### src/rtl/div_pkg.sv
// Shared types and constants for the iterative divider.
package div_pkg;

    localparam int DIV_WIDTH = 32;

    localparam logic [DIV_WIDTH-1:0] DBZ_QUOTIENT = '1;

    typedef enum logic [1:0] {
        IDLE,
        CALC,
        DONE
    } div_state_e;

endpackage

### src/rtl/div_step.sv
// One radix-2 restoring division step: shift in a dividend bit, trial-subtract.
module div_step #(
    parameter int WIDTH = 32
) (
    input  logic [WIDTH-1:0] rem_i,
    input  logic             bit_i,
    input  logic [WIDTH-1:0] dvs_i,
    output logic [WIDTH-1:0] rem_o,
    output logic             qbit_o
);

    logic [WIDTH:0]   shifted;
    logic [WIDTH+1:0] diff;

    assign shifted = {rem_i, bit_i};
    // Extra top bit of diff is the borrow of the trial subtraction.
    assign diff    = {1'b0, shifted} - {2'b00, dvs_i};
    assign qbit_o  = ~diff[WIDTH+1];
    assign rem_o   = qbit_o ? diff[WIDTH-1:0] : shifted[WIDTH-1:0];

endmodule

### src/rtl/div_unit.sv
// Multi-cycle signed/unsigned 32-bit divider, one quotient bit per cycle.
module div_unit
    import div_pkg::*;
#(
    parameter int WIDTH = DIV_WIDTH,
    parameter int CNT_W = 6
) (
    input  logic             clk_i,
    input  logic             rst_i,
    input  logic             start_i,
    input  logic             signed_i,
    input  logic [WIDTH-1:0] dividend_i,
    input  logic [WIDTH-1:0] divisor_i,
    output logic             busy_o,
    output logic             done_o,
    output logic             dbz_o,
    output logic [WIDTH-1:0] quotient_o,
    output logic [WIDTH-1:0] remainder_o
);

    div_state_e       state_q;
    logic [CNT_W-1:0] cnt_q;
    logic [WIDTH-1:0] dvd_q, dvs_q, rem_q;
    logic [WIDTH-1:0] quo_q, remo_q;
    logic             qneg_q, rneg_q;
    logic             busy_q, done_q, dbz_q;

    logic [WIDTH-1:0] rem_d, quo_d;
    logic [WIDTH-1:0] dvd_mag, dvs_mag;
    logic             qbit;

    div_step #(.WIDTH(WIDTH)) u_step (
        .rem_i  (rem_q),
        .bit_i  (dvd_q[WIDTH-1]),
        .dvs_i  (dvs_q),
        .rem_o  (rem_d),
        .qbit_o (qbit)
    );

    // Dividend register doubles as the quotient shift register.
    assign quo_d = {dvd_q[WIDTH-2:0], qbit};

    always_comb begin
        dvd_mag = dividend_i;
        dvs_mag = divisor_i;
        if (signed_i && dividend_i[WIDTH-1]) dvd_mag = -dividend_i;
        if (signed_i && divisor_i[WIDTH-1])  dvs_mag = -divisor_i;
    end

    always_ff @(posedge clk_i or negedge rst_i) begin
        if (!rst_i) begin
            state_q <= IDLE;
            cnt_q   <= '0;
            dvd_q   <= '0;
            dvs_q   <= '0;
            rem_q   <= '0;
            quo_q   <= '0;
            remo_q  <= '0;
            qneg_q  <= 1'b0;
            rneg_q  <= 1'b0;
            busy_q  <= 1'b0;
            done_q  <= 1'b0;
            dbz_q   <= 1'b0;
        end else begin
            done_q <= 1'b0;
            unique case (state_q)
                IDLE: begin
                    if (start_i) begin
                        busy_q <= 1'b1;
                        if (divisor_i == '0) begin
                            quo_q   <= DBZ_QUOTIENT[WIDTH-1:0];
                            remo_q  <= dividend_i;
                            dbz_q   <= 1'b1;
                            done_q  <= 1'b1;
                            state_q <= DONE;
                        end else begin
                            dvd_q   <= dvd_mag;
                            dvs_q   <= dvs_mag;
                            rem_q   <= '0;
                            cnt_q   <= '0;
                            qneg_q  <= signed_i &
                                       (dividend_i[WIDTH-1] ^ divisor_i[WIDTH-1]);
                            rneg_q  <= signed_i & dividend_i[WIDTH-1];
                            state_q <= CALC;
                        end
                    end
                end
                CALC: begin
                    dvd_q <= quo_d;
                    rem_q <= rem_d;
                    cnt_q <= cnt_q + 1'b1;
                    if (cnt_q == CNT_W'(WIDTH - 1)) begin
                        quo_q   <= qneg_q ? -quo_d : quo_d;
                        remo_q  <= rneg_q ? -rem_d : rem_d;
                        dbz_q   <= 1'b0;
                        done_q  <= 1'b1;
                        state_q <= DONE;
                    end
                end
                DONE: begin
                    busy_q  <= 1'b0;
                    state_q <= IDLE;
                end
                default: state_q <= IDLE;
            endcase
        end
    end

    assign busy_o      = busy_q;
    assign done_o      = done_q;
    assign dbz_o       = dbz_q;
    assign quotient_o  = quo_q;
    assign remainder_o = remo_q;

endmodule
### config.mk
export PLATFORM = ihp-sg13g2
export DESIGN_NAME = div_unit
export DESIGN_NICKNAME = d
export VERILOG_FILES = /design/src/rtl/div_pkg.sv /design/src/rtl/div_step.sv /design/src/rtl/div_unit.sv
export SDC_FILE = /design/constraint.sdc
export NUM_CORES = 1
export LEC_CHECK = 0
export BUFFER_PORTS_ARGS = -buffer_cell sg13g2_buf_2
export CORE_MARGIN = 20
export CORE_UTILIZATION = 30
export DETAILED_ROUTE_END_ITERATION = 6
export SETUP_SLACK_MARGIN = 0.02
export SLEW_MARGIN = 20
export SYNTH_ARGS = -nofsm -noshare
export SYNTH_HDL_FRONTEND = slang
export SYNTH_SLANG_ARGS = --single-unit
### constraint.sdc
create_clock -name clk_i -period 3.7 [get_ports clk_i]
set_input_delay 0.555 -clock clk_i [delete_from_list [all_inputs] [get_ports clk_i]]
set_output_delay 0.555 -clock clk_i [all_outputs]
set_load 0.01 [all_outputs]
==> run summary, run 1 <==
OUTCOME
----------------------------------------------------------------------------------------
Run status                                                                  finished, violations left
Violated checks                                                             max-fanout violations

DRT
----------------------------------------------------------------------------------------
Routed len/inst                                                                  30.4 um
Total number of vias                                                               13200
Initial detailed-routing violation count                                             815
Total iterations of the first detailed-routing run                                     5
Sum of routed wire length over all layers                                       59900 um
Per-cell via count in the routed design                                             6.68
Drt drc                                                                                0
Antenna-violating nets left                                                            0

PWR
----------------------------------------------------------------------------------------
Sequential power share                                                             35.4%
Combinational share of power                                                       40.9%
Switching part of the total                                                        37.1%
Leakage dissipation                                                              3530 nW
Net switching power figure                                                       4.24 mW
Cell Pwr Density                                                              421 nW/um2
Clock power share                                                                  23.7%
Maximum VDD drop                                                                0.0126 V
Design internal power                                                            7.19 mW

CLOCK TREE
----------------------------------------------------------------------------------------
Clock-pin transition on the worst setup and hold timing paths                    0.02 ns
Maximum buffer depth of the clock tree                                                 3
Master cell of the clock root buffer                                              buf_16
Inserted Clock Buffers                                                                49
CTS HTree Levels                                                                       5
Post-CTS Setup Repair Bufs                                                             0
Clock sink count                                                                     173
Hold Buf Count CTS                                                                     0
Worst-skew pair later-pin latency                                                0.31 ns
TritonCTS clock tree                                                                done

FINISH
----------------------------------------------------------------------------------------
Final core utilization                                                             33.5%
Nets                                                                                2025
Area added between synthesis and finish                                            10.2%
Count of non-filler cells in the finished layout                                    1968
Share of cells above drive strength 1                                              11.6%
N_diodes                                                                               0

SYNTH
----------------------------------------------------------------------------------------
Synth Net Count                                                                     1906
Count of mapped cells out of synthesis                                              1838
Cell area after synthesis                                                      24700 um2
Count of warnings emitted by yosys                                                     1
Mean instance size in the synthesized netlist                                   13.4 um2
Synthesized-area fraction occupied by ao, oa, aoi and oai cells                    18.0%
Yosys top cell by area                                                          dfrbpq_1
Area share of xor/xnor cells in the synthesized design                             10.4%
Flip-flop and latch count after synthesis                                            173
Post-synthesis sequential area ratio                                               34.4%
Most common flop cell mapped by yosys                                           dfrbpq_1
Share of synthesized cell area in and, or, nand and nor gates                      24.5%
Dominant combinational cell family by area after synthesis                  simple AND/OR/NAND/NOR gates
Synth area leaders                                                          dfrbpq_1 34%, o21ai_1 7.2%, xnor2_1 6.5%, a21oi_1 5.3%, nand2_1 4.8%
Post-synthesis mux area share                                                      1.18%
Share of the synthesized area in the top cell type                                 34.4%
Count of cell types in the netlist                                                    38

STA
----------------------------------------------------------------------------------------
Final number of setup-violating endpoints                                              0
Post-route setup slack                                                          0.160 ns
Worst slew slack as a fraction of its limit                                        79.5%
Final critical path time including I/O delays and setup                          3.54 ns
Transition time at the pin with the least slew margin                           0.514 ns
Skew final                                                                     0.0248 ns
Count of pins over their slew limit                                                    0
Maximum achievable frequency                                                     282 MHz
Number of hold violations in the final report                                          0
Portion of the clock cycle consumed by the worst path in the final layout          95.7%
Setup TNS Final                                                                     0 ns
Number of max-fanout violations in the final report                                    1
Unrepaired setup endpoints after global routing                                    false

CRITICAL PATH
----------------------------------------------------------------------------------------
List of cells traversed by the critical path                                xnor2_1, nand4_1, a221oi_1, a221oi_1, and2_1, a21o_1, buf_1, a221oi_1, xnor2_1, nand4_1, nor4_2, nand4_1, buf_2, nor4_2, a21oi_1, xor2_1, a22oi_1
Biggest cell delay along the critical path                                       0.30 ns
Kind of launch point of the worst setup path                                    register
Required time of the worst setup path                                            3.85 ns
Standard cell with the maximum stage delay on the critical path                 dfrbpq_1
Nature of the critical path endpoint                                            register
Worst Path Class, Setup                                                          reg2reg
Biggest fanout along the worst timing path                                             8
WP data arrival                                                                  3.69 ns

PLACEMENT
----------------------------------------------------------------------------------------
Dpl hpwl                                                                        49000 um
Port-buffer cells                                                                    134
Worst Setup Slack post-DPL                                                      0.161 ns
Number of cells in the design after placement                                       1906
Weighted congestion reported at the end of routability-driven placement            0.540

GLOBAL ROUTE
----------------------------------------------------------------------------------------
First-pass GRT wire length                                                      90300 um
Number of antenna violations at the first check in global routing                      0
Pin count of the biggest net entering global routing                                  17
Total Routing Usage GR                                                             7.17%
Number of global-route vias before repair                                          12900
GRT Residual Overflow                                                                  0

DIE
----------------------------------------------------------------------------------------
Standard-cell rows                                                                    75
Core footprint                                                                 81200 um2
Horizontal extent of the die                                                      327 um
Height of the chip                                                                327 um
Starting density of the core                                                       30.4%
Die footprint                                                                 107000 um2
Count of inserted tapcells                                                             0
Boundary Pins                                                                        135

FLOW RUN
----------------------------------------------------------------------------------------
Max-cap violation count                                                                0

WORST HOLD PATH
----------------------------------------------------------------------------------------
Class of the worst hold path                                                     reg2reg

## cell usage after synthesis (9+ instances only)
cell	n
nor4_1	19
a21oi_2	9
xnor2_1	111
dfrbpq_1	173
buf_2	71
buf_4	37
nor2b_1	29
nand4_1	26
xor2_1	65
a21oi_1	143
a21o_1	26
or3_1	11
nor4_2	10
and2_1	21
a221oi_1	27
inv_2	9
nand3_1	86
nor3_1	45
a22oi_1	47
nand2b_1	53
nor2_1	159
o21ai_1	196
buf_1	127
nand3b_1	18
nand2_1	162
or2_1	16
inv_1	91
mux2_1	16
## sequential cells by signal, indices dropped and copies added (netlist names), 2 cells and up
register     cells
state_q          2
cnt_q            6
remainder_o     32
dvd_q           32
rem_q           32
dvs_q           32
quotient_o      32
## power groups by stage
| stage | clock, mW | combinational (mW) | sequential, mW |
|---|---|---|---|
| 6_report | 2.71 | 4.68 | 4.05 |
| 5_1_grt | 2.80 | 5.14 | 4.12 |
| 4_1_cts | 2.71 | 4.61 | 4.05 |
| 3_5_place_dp | 0 | 4.59 | 4.06 |
| 3_3_place_gp | 0 | 4.49 | 4.05 |
| 2_1_floorplan | 0 | 3.85 | 3.67 |
## routing by layer
layer,vias to the layer above,track usage [%],routed length [um]
Metal4,14,0.111,2050
Metal1,6517,-,-
Metal5,-,0,148
Metal2,6180,15.9,27800
Metal3,439,12.9,30000
## cell type report
| class | instances | area, um2 |
|---|---|---|
| clock inverter | 13 | 70.8 |
| clock buffer | 49 | 2220 |
| inverter | 100 | 561 |
| timing repair buffer | 310 | 2510 |
| sequential | 173 | 8480 |
| multi-input combinational | 1323 | 13300 |
| fill | 5315 | 54100 |
## final timing paths
path / end / slack [ns] / start / cells past startpoint
min in group asynchronous: quotient_o[24]$_DFFE_PN0P_ / 0.47 / rst_i / 1
max in group asynchronous: remainder_o[4]$_DFFE_PN0P_ / 2.13 / rst_i / 5
max reg2reg: remainder_o[30]$_DFFE_PN0P_ / 0.16 / dvs_q[27]$_DFFE_PN0P_ / 17
min reg2reg: remainder_o[7]$_DFFE_PN0P_ / 0.29 / remainder_o[7]$_DFFE_PN0P_ / 2
min: remainder_o[7]$_DFFE_PN0P_ / 0.29 / remainder_o[7]$_DFFE_PN0P_ / 2
max: remainder_o[30]$_DFFE_PN0P_ / 0.16 / dvs_q[27]$_DFFE_PN0P_ / 17
## placed cells by master, fill, tap and decap left out, types with 7 or more instances in the layout
cell type and count:
buf_2 142, or2_1 16, xnor2_1 111, a22oi_1 47, nand2_1 162, dfrbpq_1 173, nand2b_1 53, or3_1 11
nor3_1 45, nor2_1 159, inv_1 104, or4_1 7, a21o_1 26, xor2_1 65, o21ai_1 196, and4_1 7
a21oi_2 9, and2_1 21, nor4_1 19, buf_1 167, a221oi_1 27, nor2b_1 28, buf_16 49, and3_1 7
nand4_1 26, inv_2 9, nand3_1 86, nand3b_1 18, nor4_2 10, mux2_1 16, a21oi_1 143
## through the flow
stage          hold WS, ns  power (mW)  instance area [um2]
2_1_floorplan        0.263        7.52                24700
3_5_place_dp         0.281        8.65                24900
6_report             0.288        11.4                27200
3_3_place_gp         0.279        8.54                24900
5_1_grt              0.296        12.1                27200
4_1_cts              0.282        11.4                27200
## cells by family after synthesis
logic type / after synthesis
AO/OA/AOI/OAI: 448
XOR/XNOR: 176
buffers and inverters: 342
flip-flops: 173
multiplexers: 16
AND/OR/NAND/NOR: 683
## critical path, delay by kind of cell (launching register included)
| family | cells | cell delay [ns] |
|---|---|---|
| xor gates and xnor gates | 3 | 0.48 |
| DFF | 1 | 0.30 |
| buffers and inverters | 2 | 0.32 |
| AOI/OAI and AO/OA | 6 | 1.02 |
| and+or+nand+nor | 6 | 1.25 |
## repair_timing
item | 4_1_cts | 5_1_grt
setup endpoints to repair | 0 | 3
gates resized for setup | 0 | 2
hold endpoints to repair | 0 | 0
Power figures use the tool's default switching activity.
==> inputs of run 2 (changes only) <==
Settings changed: SYNTH_HIERARCHICAL from default to 1.
==> run 2 against run 1 <==
  * The flow still finishes with violations (max-fanout violations)
  * Largest power group is now sequential cells
  * Clock skew shrank 0.018 ns
  * Setup slack gained 0.20 ns
  * Sequential power shrank 8.1%
  * Sequential cell count is the same
  * Critical path type unchanged
  * Critical endpoint unchanged
  * Clock-buffer cell count is the same
  * Clock power shrank 28%
  * Area after synthesis shrank 9.3%
==> run summary, run 2 <==
GLOBAL ROUTE
----------------------------------------------------------------------------------------
Number of antenna violations at the first check in global routing                      0
Pin count of the biggest net entering global routing                                  17
Number of global-route vias before repair                                          11400
Total Routing Usage GR                                                             6.65%
GRT Residual Overflow                                                                  0
First-pass GRT wire length                                                      77300 um

SYNTH
----------------------------------------------------------------------------------------
Most frequently used cell type in the post-synthesis netlist                    dfrbpq_1
Most common flop cell mapped by yosys                                           dfrbpq_1
Yosys top cell by area                                                          dfrbpq_1
Flip-flop and latch count after synthesis                                            173
Cell area after synthesis                                                      22400 um2
Count of warnings emitted by yosys                                                     4
Dominant combinational cell family by area after synthesis                  simple AND/OR/NAND/NOR gates
Post-synthesis mux area share                                                      3.33%
Area share of xor/xnor cells in the synthesized design                             10.7%
Mean instance size in the synthesized netlist                                   14.6 um2
Post-synthesis sequential area ratio                                               37.9%
Synth area leaders                                                          dfrbpq_1 38%, xnor2_1 7.3%, o21ai_1 6.9%, a21oi_1 4.7%, nand2_1 4.4%
Count of cell types in the netlist                                                    40
Count of mapped cells out of synthesis                                              1537
Share of synthesized cell area in and, or, nand and nor gates                      21.2%
Share of the synthesized area in the top cell type                                 37.9%
Most numerous cell types in the synthesized netlist                         173 x dfrbpq_1, 169 x o21ai_1, 136 x nand2_1
Synth Net Count                                                                     1605
Synthesized-area fraction occupied by ao, oa, aoi and oai cells                    17.2%

CLOCK TREE
----------------------------------------------------------------------------------------
Maximum buffer depth of the clock tree                                                 3
Master cell of the clock root buffer                                               buf_8
Hold Buf Count CTS                                                                     0
Worst-skew pair later-pin latency                                                0.38 ns
Clock-pin transition on the worst setup and hold timing paths                    0.03 ns
TritonCTS clock tree                                                                done
Resized cells post-CTS                                                                 0
Inserted Clock Buffers                                                                49
Clock sink count                                                                     173
CTS HTree Levels                                                                       5
Post-CTS Setup Repair Bufs                                                             0

DRT
----------------------------------------------------------------------------------------
Initial detailed-routing violation count                                             632
Sum of routed wire length over all layers                                       50600 um
Routed len/inst                                                                  28.7 um
Antenna-violating nets left                                                            0
Total number of vias                                                               11300
Total iterations of the first detailed-routing run                                     5
Drt drc                                                                                0
Per-cell via count in the routed design                                             6.44

PWR
----------------------------------------------------------------------------------------
Leakage dissipation                                                              3140 nW
Switching part of the total                                                        31.8%
Cell Pwr Density                                                              371 nW/um2
Clock power share                                                                  21.1%
Maximum VDD drop                                                               0.00668 V
Combinational share of power                                                       38.5%
Net switching power figure                                                       2.93 mW
Design internal power                                                            6.27 mW
Sequential power share                                                             40.4%

FINISH
----------------------------------------------------------------------------------------
Area added between synthesis and finish                                            11.1%
Share of cells above drive strength 1                                              12.9%
N_diodes                                                                               0
Final core utilization                                                             33.9%
Nets                                                                                1819
Commonest non-fill, non-tap cells in the layout                             173 x dfrbpq_1, 169 x o21ai_1, 146 x inv_1
Most common library cell in the layout ignoring fill and taps                   dfrbpq_1
Area of all placed cells without fillers                                       24800 um2

CRITICAL PATH
----------------------------------------------------------------------------------------
Cell mode on critical path                                                       o21ai_1
Biggest cell delay along the critical path                                       0.27 ns
Number of buffers and inverters on the critical path                                   3
Worst Path Class, Setup                                                          reg2reg
Nature of the critical path endpoint                                            register
Kind of cell with the highest combined delay on the critical path           compound AO/OA/AOI/OAI gates
Required time of the worst setup path                                            3.96 ns
Kind of launch point of the worst setup path                                    register
Biggest fanout along the worst timing path                                             8
Standard cell with the maximum stage delay on the critical path                    or4_1
WP data arrival                                                                  3.60 ns
List of cells traversed by the critical path                                nor2b_1, a221oi_1, o21ai_1, a221oi_1, a22oi_1, a21oi_2, a21o_2, a22oi_1, o21ai_1, buf_8, buf_2, buf_2, nand3_1, xnor2_1, or4_1, or3_1, or3_1, o21ai_1, xnor2_1, a21o_1

DIE
----------------------------------------------------------------------------------------
Count of inserted tapcells                                                             0
Horizontal extent of the die                                                      313 um
Height of the chip                                                                313 um
Boundary Pins                                                                        135
Standard-cell rows                                                                    71
Core footprint                                                                 73200 um2
Die footprint                                                                  98000 um2
Starting density of the core                                                       30.6%

FLOW RUN
----------------------------------------------------------------------------------------
Max-cap violation count                                                                0

STA
----------------------------------------------------------------------------------------
Final number of setup-violating endpoints                                              0
Maximum achievable frequency                                                     299 MHz
Number of max-fanout violations in the final report                                    1
Portion of the clock cycle consumed by the worst path in the final layout          90.2%
Transition time at the pin with the least slew margin                           0.475 ns
Count of pins over their slew limit                                                    0
Number of hold violations in the final report                                          0
Worst slew slack as a fraction of its limit                                        81.0%
Setup TNS Final                                                                     0 ns
Skew final                                                                    0.00677 ns
Unrepaired setup endpoints after global routing                                    false
Final critical path time including I/O delays and setup                          3.34 ns

PLACEMENT
----------------------------------------------------------------------------------------
Port-buffer cells                                                                    134
Placed inst area                                                               23200 um2
Dpl hpwl                                                                        41100 um
Weighted congestion reported at the end of routability-driven placement            0.524

WORST HOLD PATH
----------------------------------------------------------------------------------------
Class of the worst hold path                                                     reg2reg

OUTCOME
----------------------------------------------------------------------------------------
Violated checks                                                             max-fanout violations
Run status                                                                  finished, violations left

-- run 2: cell count changes after synthesis, sizes merged, moves of 12 or more --
cell and delta:
inv +34, nand3 -60, o21ai -27, mux2 +25, nand2b -12, a21oi -32, nand2 -27, xor2 -12
a22oi +13, nor2 -56, buf -123
-- run 2: area by class of cell --
| cell class | instances | area [um2] |
|---|---|---|
| flip-flops and latches | 173 | 8480 |
| clock inverters | 13 | 70.8 |
| inverters | 134 | 735 |
| fillers | 4813 | 48300 |
| multi-input cells | 1111 | 11700 |
| repair buffers | 282 | 2320 |
| clock buffers | 49 | 1500 |
-- run 2: stage by stage --
step	power (mW)	setup WS [ns]	hold WS, ns	std cells
floorplan	6.83	0.838	0.274	1537
global placement	7.15	0.368	0.275	1697
detailed placement	7.24	0.292	0.280	1697
CTS	9.20	0.276	0.288	1759
global route	9.75	0.122	0.300	1762
finish	9.21	0.361	0.283	1762
-- run 2: final timing paths --
kind | slack [ns] | to | depth (start not counted) | startpoint
setup / recovery | 0.36 | remainder_o[30]$_DFFE_PN0P_ | 20 | rem_q[14]$_DFFE_PN0P_
hold / removal | 0.28 | quotient_o[2]$_DFFE_PN0P_ | 2 | quotient_o[2]$_DFFE_PN0P_
setup reg to reg | 0.36 | remainder_o[30]$_DFFE_PN0P_ | 20 | rem_q[14]$_DFFE_PN0P_
hold reg to reg | 0.28 | quotient_o[2]$_DFFE_PN0P_ | 2 | quotient_o[2]$_DFFE_PN0P_
max in group asynchronous | 2.28 | rem_q[11]$_DFFE_PN0P_ | 5 | rst_i
min in group asynchronous | 0.46 | dvd_q[28]$_DFFE_PN0P_ | 1 | rst_i
-- run 2: layer usage --
layer	track usage (%)	wire length (um)	part of all wire, %
Metal3	11.8	24900	49
Metal4	0	1250	2.5
Metal2	15.1	24400	48
Metal5	0	23	0.045
-- run 2: kinds of logic (layout without fill, tap and decap cells) --
logic type	Yosys count	count (layout)
xor+xnor	165	165
buf+inv	253	478
mux	41	41
compound gates	390	390
flops	173	173
simple gates	515	515
-- run 2: worst reg2reg max path: stages, from the launching register on --
cell	delay, ns
dfrbpq_1	0.26
nor2b_1	0.10
a221oi_1	0.23
o21ai_1	0.12
a221oi_1	0.16
a22oi_1	0.12
a21oi_2	0.17
a21o_2	0.14
a22oi_1	0.08
o21ai_1	0.18
buf_8	0.14
buf_2	0.11
buf_2	0.11
nand3_1	0.09
xnor2_1	0.21
or4_1	0.27
or3_1	0.16
or3_1	0.23
o21ai_1	0.13
xnor2_1	0.11
a21o_1	0.12
-- run 2: power groups by stage --
stage	sequential (mW)	clock, mW	combinational, mW
2_1_floorplan	3.58	0	3.25
3_3_place_gp	3.72	0	3.43
3_5_place_dp	3.73	0	3.51
4_1_cts	3.72	1.95	3.53
5_1_grt	3.77	2.04	3.94
6_report	3.72	1.94	3.55
==> inputs of run 3 (changes only) <==
Settings changed: REMOVE_ABC_BUFFERS from default to 1.
==> run 3 against run 2 <==
  * The run still ends with max-fanout violations unresolved
  * First-iteration DRC count up 3.3%
  * Fmax down 0.59%
  * Final area about the same
  * Clock skew increased by 0.0035 ns
  * Setup slack lost 0.020 ns
  * Routed wire length is 1.1% higher
  * Critical endpoint is now remainder_o[21]$_DFFE_PN0P_
==> run summary, run 3 (synthesized netlist as in run 2, its figures left out) <==
OUTCOME
----------------------------------------------------------------------------------------
Run status                                                                  finished, violations left
Violated checks                                                             max-fanout violations

CRITICAL PATH
----------------------------------------------------------------------------------------
Biggest fanout along the worst timing path                                             8
Kind of launch point of the worst setup path                                    register
Internal reg-to-reg setup slack                                                  0.34 ns
Depth of the worst register-to-register path                                          20
R2R Path Start                                                              dvs_q[5]$_DFFE_PN0P_
Required time of the worst setup path                                            3.96 ns
WP data arrival                                                                  3.62 ns
Nature of the critical path endpoint                                            register
R2R Path End                                                                remainder_o[21]$_DFFE_PN0P_
Worst Path Class, Setup                                                          reg2reg

PWR
----------------------------------------------------------------------------------------
Clock power share                                                                  20.9%
Switching part of the total                                                        32.1%
Maximum VDD drop                                                                0.0110 V
Sequential power share                                                             40.1%
Combinational share of power                                                       39.0%
Net switching power figure                                                       2.98 mW
Design Power                                                                     9.27 mW
Leakage dissipation                                                              3140 nW
Cell Pwr Density                                                              373 nW/um2
Design internal power                                                            6.29 mW

WORST HOLD PATH
----------------------------------------------------------------------------------------
Number of cells on the worst hold path                                                 2
Hold worst-path end                                                         quotient_o[17]$_DFFE_PN0P_
Worst Hold Launch                                                           quotient_o[17]$_DFFE_PN0P_
Class of the worst hold path                                                     reg2reg

CLOCK TREE
----------------------------------------------------------------------------------------
Resized cells post-CTS                                                                 0
Clock sink count                                                                     173
Master cell of the clock root buffer                                               buf_8
Worst-skew pair later-pin latency                                                0.38 ns
Maximum buffer depth of the clock tree                                                 3
CTS HTree Levels                                                                       5
Clock-pin transition on the worst setup and hold timing paths                    0.03 ns
Inserted Clock Buffers                                                                49
TritonCTS clock tree                                                                done

DRT
----------------------------------------------------------------------------------------
Drt drc                                                                                0
Routed len/inst                                                                  29.1 um
Antenna-violating nets left                                                            0
Initial detailed-routing violation count                                             653
Total number of vias                                                               11300
Total iterations of the first detailed-routing run                                     4
Per-cell via count in the routed design                                             6.43
Sum of routed wire length over all layers                                       51200 um

STA
----------------------------------------------------------------------------------------
Worst slew slack as a fraction of its limit                                        83.5%
Maximum achievable frequency                                                     298 MHz
Hold WS                                                                         0.287 ns
Number of max-fanout violations in the final report                                    1
Count of pins over their slew limit                                                    0
Transition time at the pin with the least slew margin                           0.414 ns
Final number of setup-violating endpoints                                              0
Portion of the clock cycle consumed by the worst path in the final layout          90.8%
Final critical path time including I/O delays and setup                          3.36 ns
Unrepaired setup endpoints after global routing                                    false
Skew final                                                                     0.0103 ns
Number of hold violations in the final report                                          0

PLACEMENT
----------------------------------------------------------------------------------------
Port-buffer cells                                                                    134
Number of cells in the design after placement                                       1696
Placed inst area                                                               23300 um2
Weighted congestion reported at the end of routability-driven placement            0.509
Dpl hpwl                                                                        41700 um

FINISH
----------------------------------------------------------------------------------------
Commonest non-fill, non-tap cells in the layout                             173 x dfrbpq_1, 169 x o21ai_1, 146 x inv_1
Area added between synthesis and finish                                            11.1%
Most common library cell in the layout ignoring fill and taps                   dfrbpq_1
Nets                                                                                1816
Share of cells above drive strength 1                                              13.1%
Count of non-filler cells in the finished layout                                    1759
N_diodes                                                                               0
Area of all placed cells without fillers                                       24800 um2
Final core utilization                                                             34.0%

GLOBAL ROUTE
----------------------------------------------------------------------------------------
GRT Residual Overflow                                                                  0
Pin count of the biggest net entering global routing                                  17
Number of antenna violations at the first check in global routing                      0
Number of global-route vias before repair                                          11300
First-pass GRT wire length                                                      77600 um
Total Routing Usage GR                                                             6.68%

DIE
----------------------------------------------------------------------------------------
Boundary Pins                                                                        135
Count of inserted tapcells                                                             0
Die footprint                                                                  98000 um2
Horizontal extent of the die                                                      313 um
Core footprint                                                                 73200 um2
Starting density of the core                                                       30.6%
Height of the chip                                                                313 um
Standard-cell rows                                                                    71

FLOW RUN
----------------------------------------------------------------------------------------
Max-cap violation count                                                                0

run 3: routing by layer:
metal / GRT usage, % / vias to the layer above / routed length, um / part of all wire, %
Metal4: 0.165 / 0 / 1520 / 3.0
Metal3: 10.9 / 262 / 23300 / 45
Metal5: 0 / - / 0 / 0
Metal1: - / 5772 / - / -
Metal2: 16.2 / 5273 / 26400 / 52
run 3: timing repair:
action,CTS,global route
setup buffers,0,1
setup endpoints to repair,0,2
hold buffers,0,0
run 3: area by class of cell:
class,count,area [um2]
repair buffers,279,2330
clock buffers,49,1500
flip-flops and latches,173,8480
inverters,134,735
fillers,4835,48300
clock inverters,13,70.8
multi-input cells,1111,11700
run 3: worst max-delay path by stage:
| stage | startpoint | to | slack [ns] | cells after the start |
|---|---|---|---|---|
| 6_report | dvs_q[5]$_DFFE_PN0P_ | remainder_o[21]$_DFFE_PN0P_ | 0.34 | 20 |
| 5_1_grt | dvs_q[5]$_DFFE_PN0P_ | remainder_o[21]$_DFFE_PN0P_ | 0.03 | 20 |
| 4_1_cts | dvs_q[5]$_DFFE_PN0P_ | remainder_o[21]$_DFFE_PN0P_ | 0.33 | 20 |
| 3_5_place_dp | dvs_q[5]$_DFFE_PN0P_ | remainder_o[21]$_DFFE_PN0P_ | 0.35 | 20 |
| 3_3_place_gp | rem_q[4]$_DFFE_PN0P_ | remainder_o[30]$_DFFE_PN0P_ | 0.46 | 20 |
| 2_1_floorplan | rem_q[4]$_DFFE_PN0P_ | remainder_o[28]$_DFFE_PN0P_ | -0.1 | 17 |
run 3: stage by stage:
| stage | TNS (ns) | setup slack (ns) |
|---|---|---|
| after CTS | 0 | 0.329 |
| after detailed placement | 0 | 0.346 |
| final | 0 | 0.341 |
| after floorplan | -0.481 | -0.0995 |
| after global routing | 0 | 0.0343 |
| after global placement | 0 | 0.456 |
run 3: power by group through the flow:
stage | logic, mW | clock network [mW] | registers (mW)
2_1_floorplan | 2.60 | 0 | 3.63
3_3_place_gp | 3.51 | 0 | 3.72
3_5_place_dp | 3.59 | 0 | 3.73
4_1_cts | 3.61 | 1.95 | 3.72
5_1_grt | 4.03 | 2.03 | 3.76
6_report | 3.61 | 1.94 | 3.72
run 3: worst max-delay path, stage by stage, from the launching register on:
cell and delay (ns):
dfrbpq_1 0.24, nand2b_1 0.12, nand4_1 0.19, or4_1 0.25, nand4_1 0.09, a22oi_1 0.11, a21oi_2 0.18, a21o_2 0.13
a22oi_1 0.07, o21ai_1 0.15, buf_8 0.12, buf_2 0.13, buf_1 0.16, nand2_1 0.10, xnor2_1 0.20, nor4_2 0.26
nand3_1 0.19, or2_1 0.20, o21ai_1 0.13, xnor2_1 0.11, a21o_1 0.11
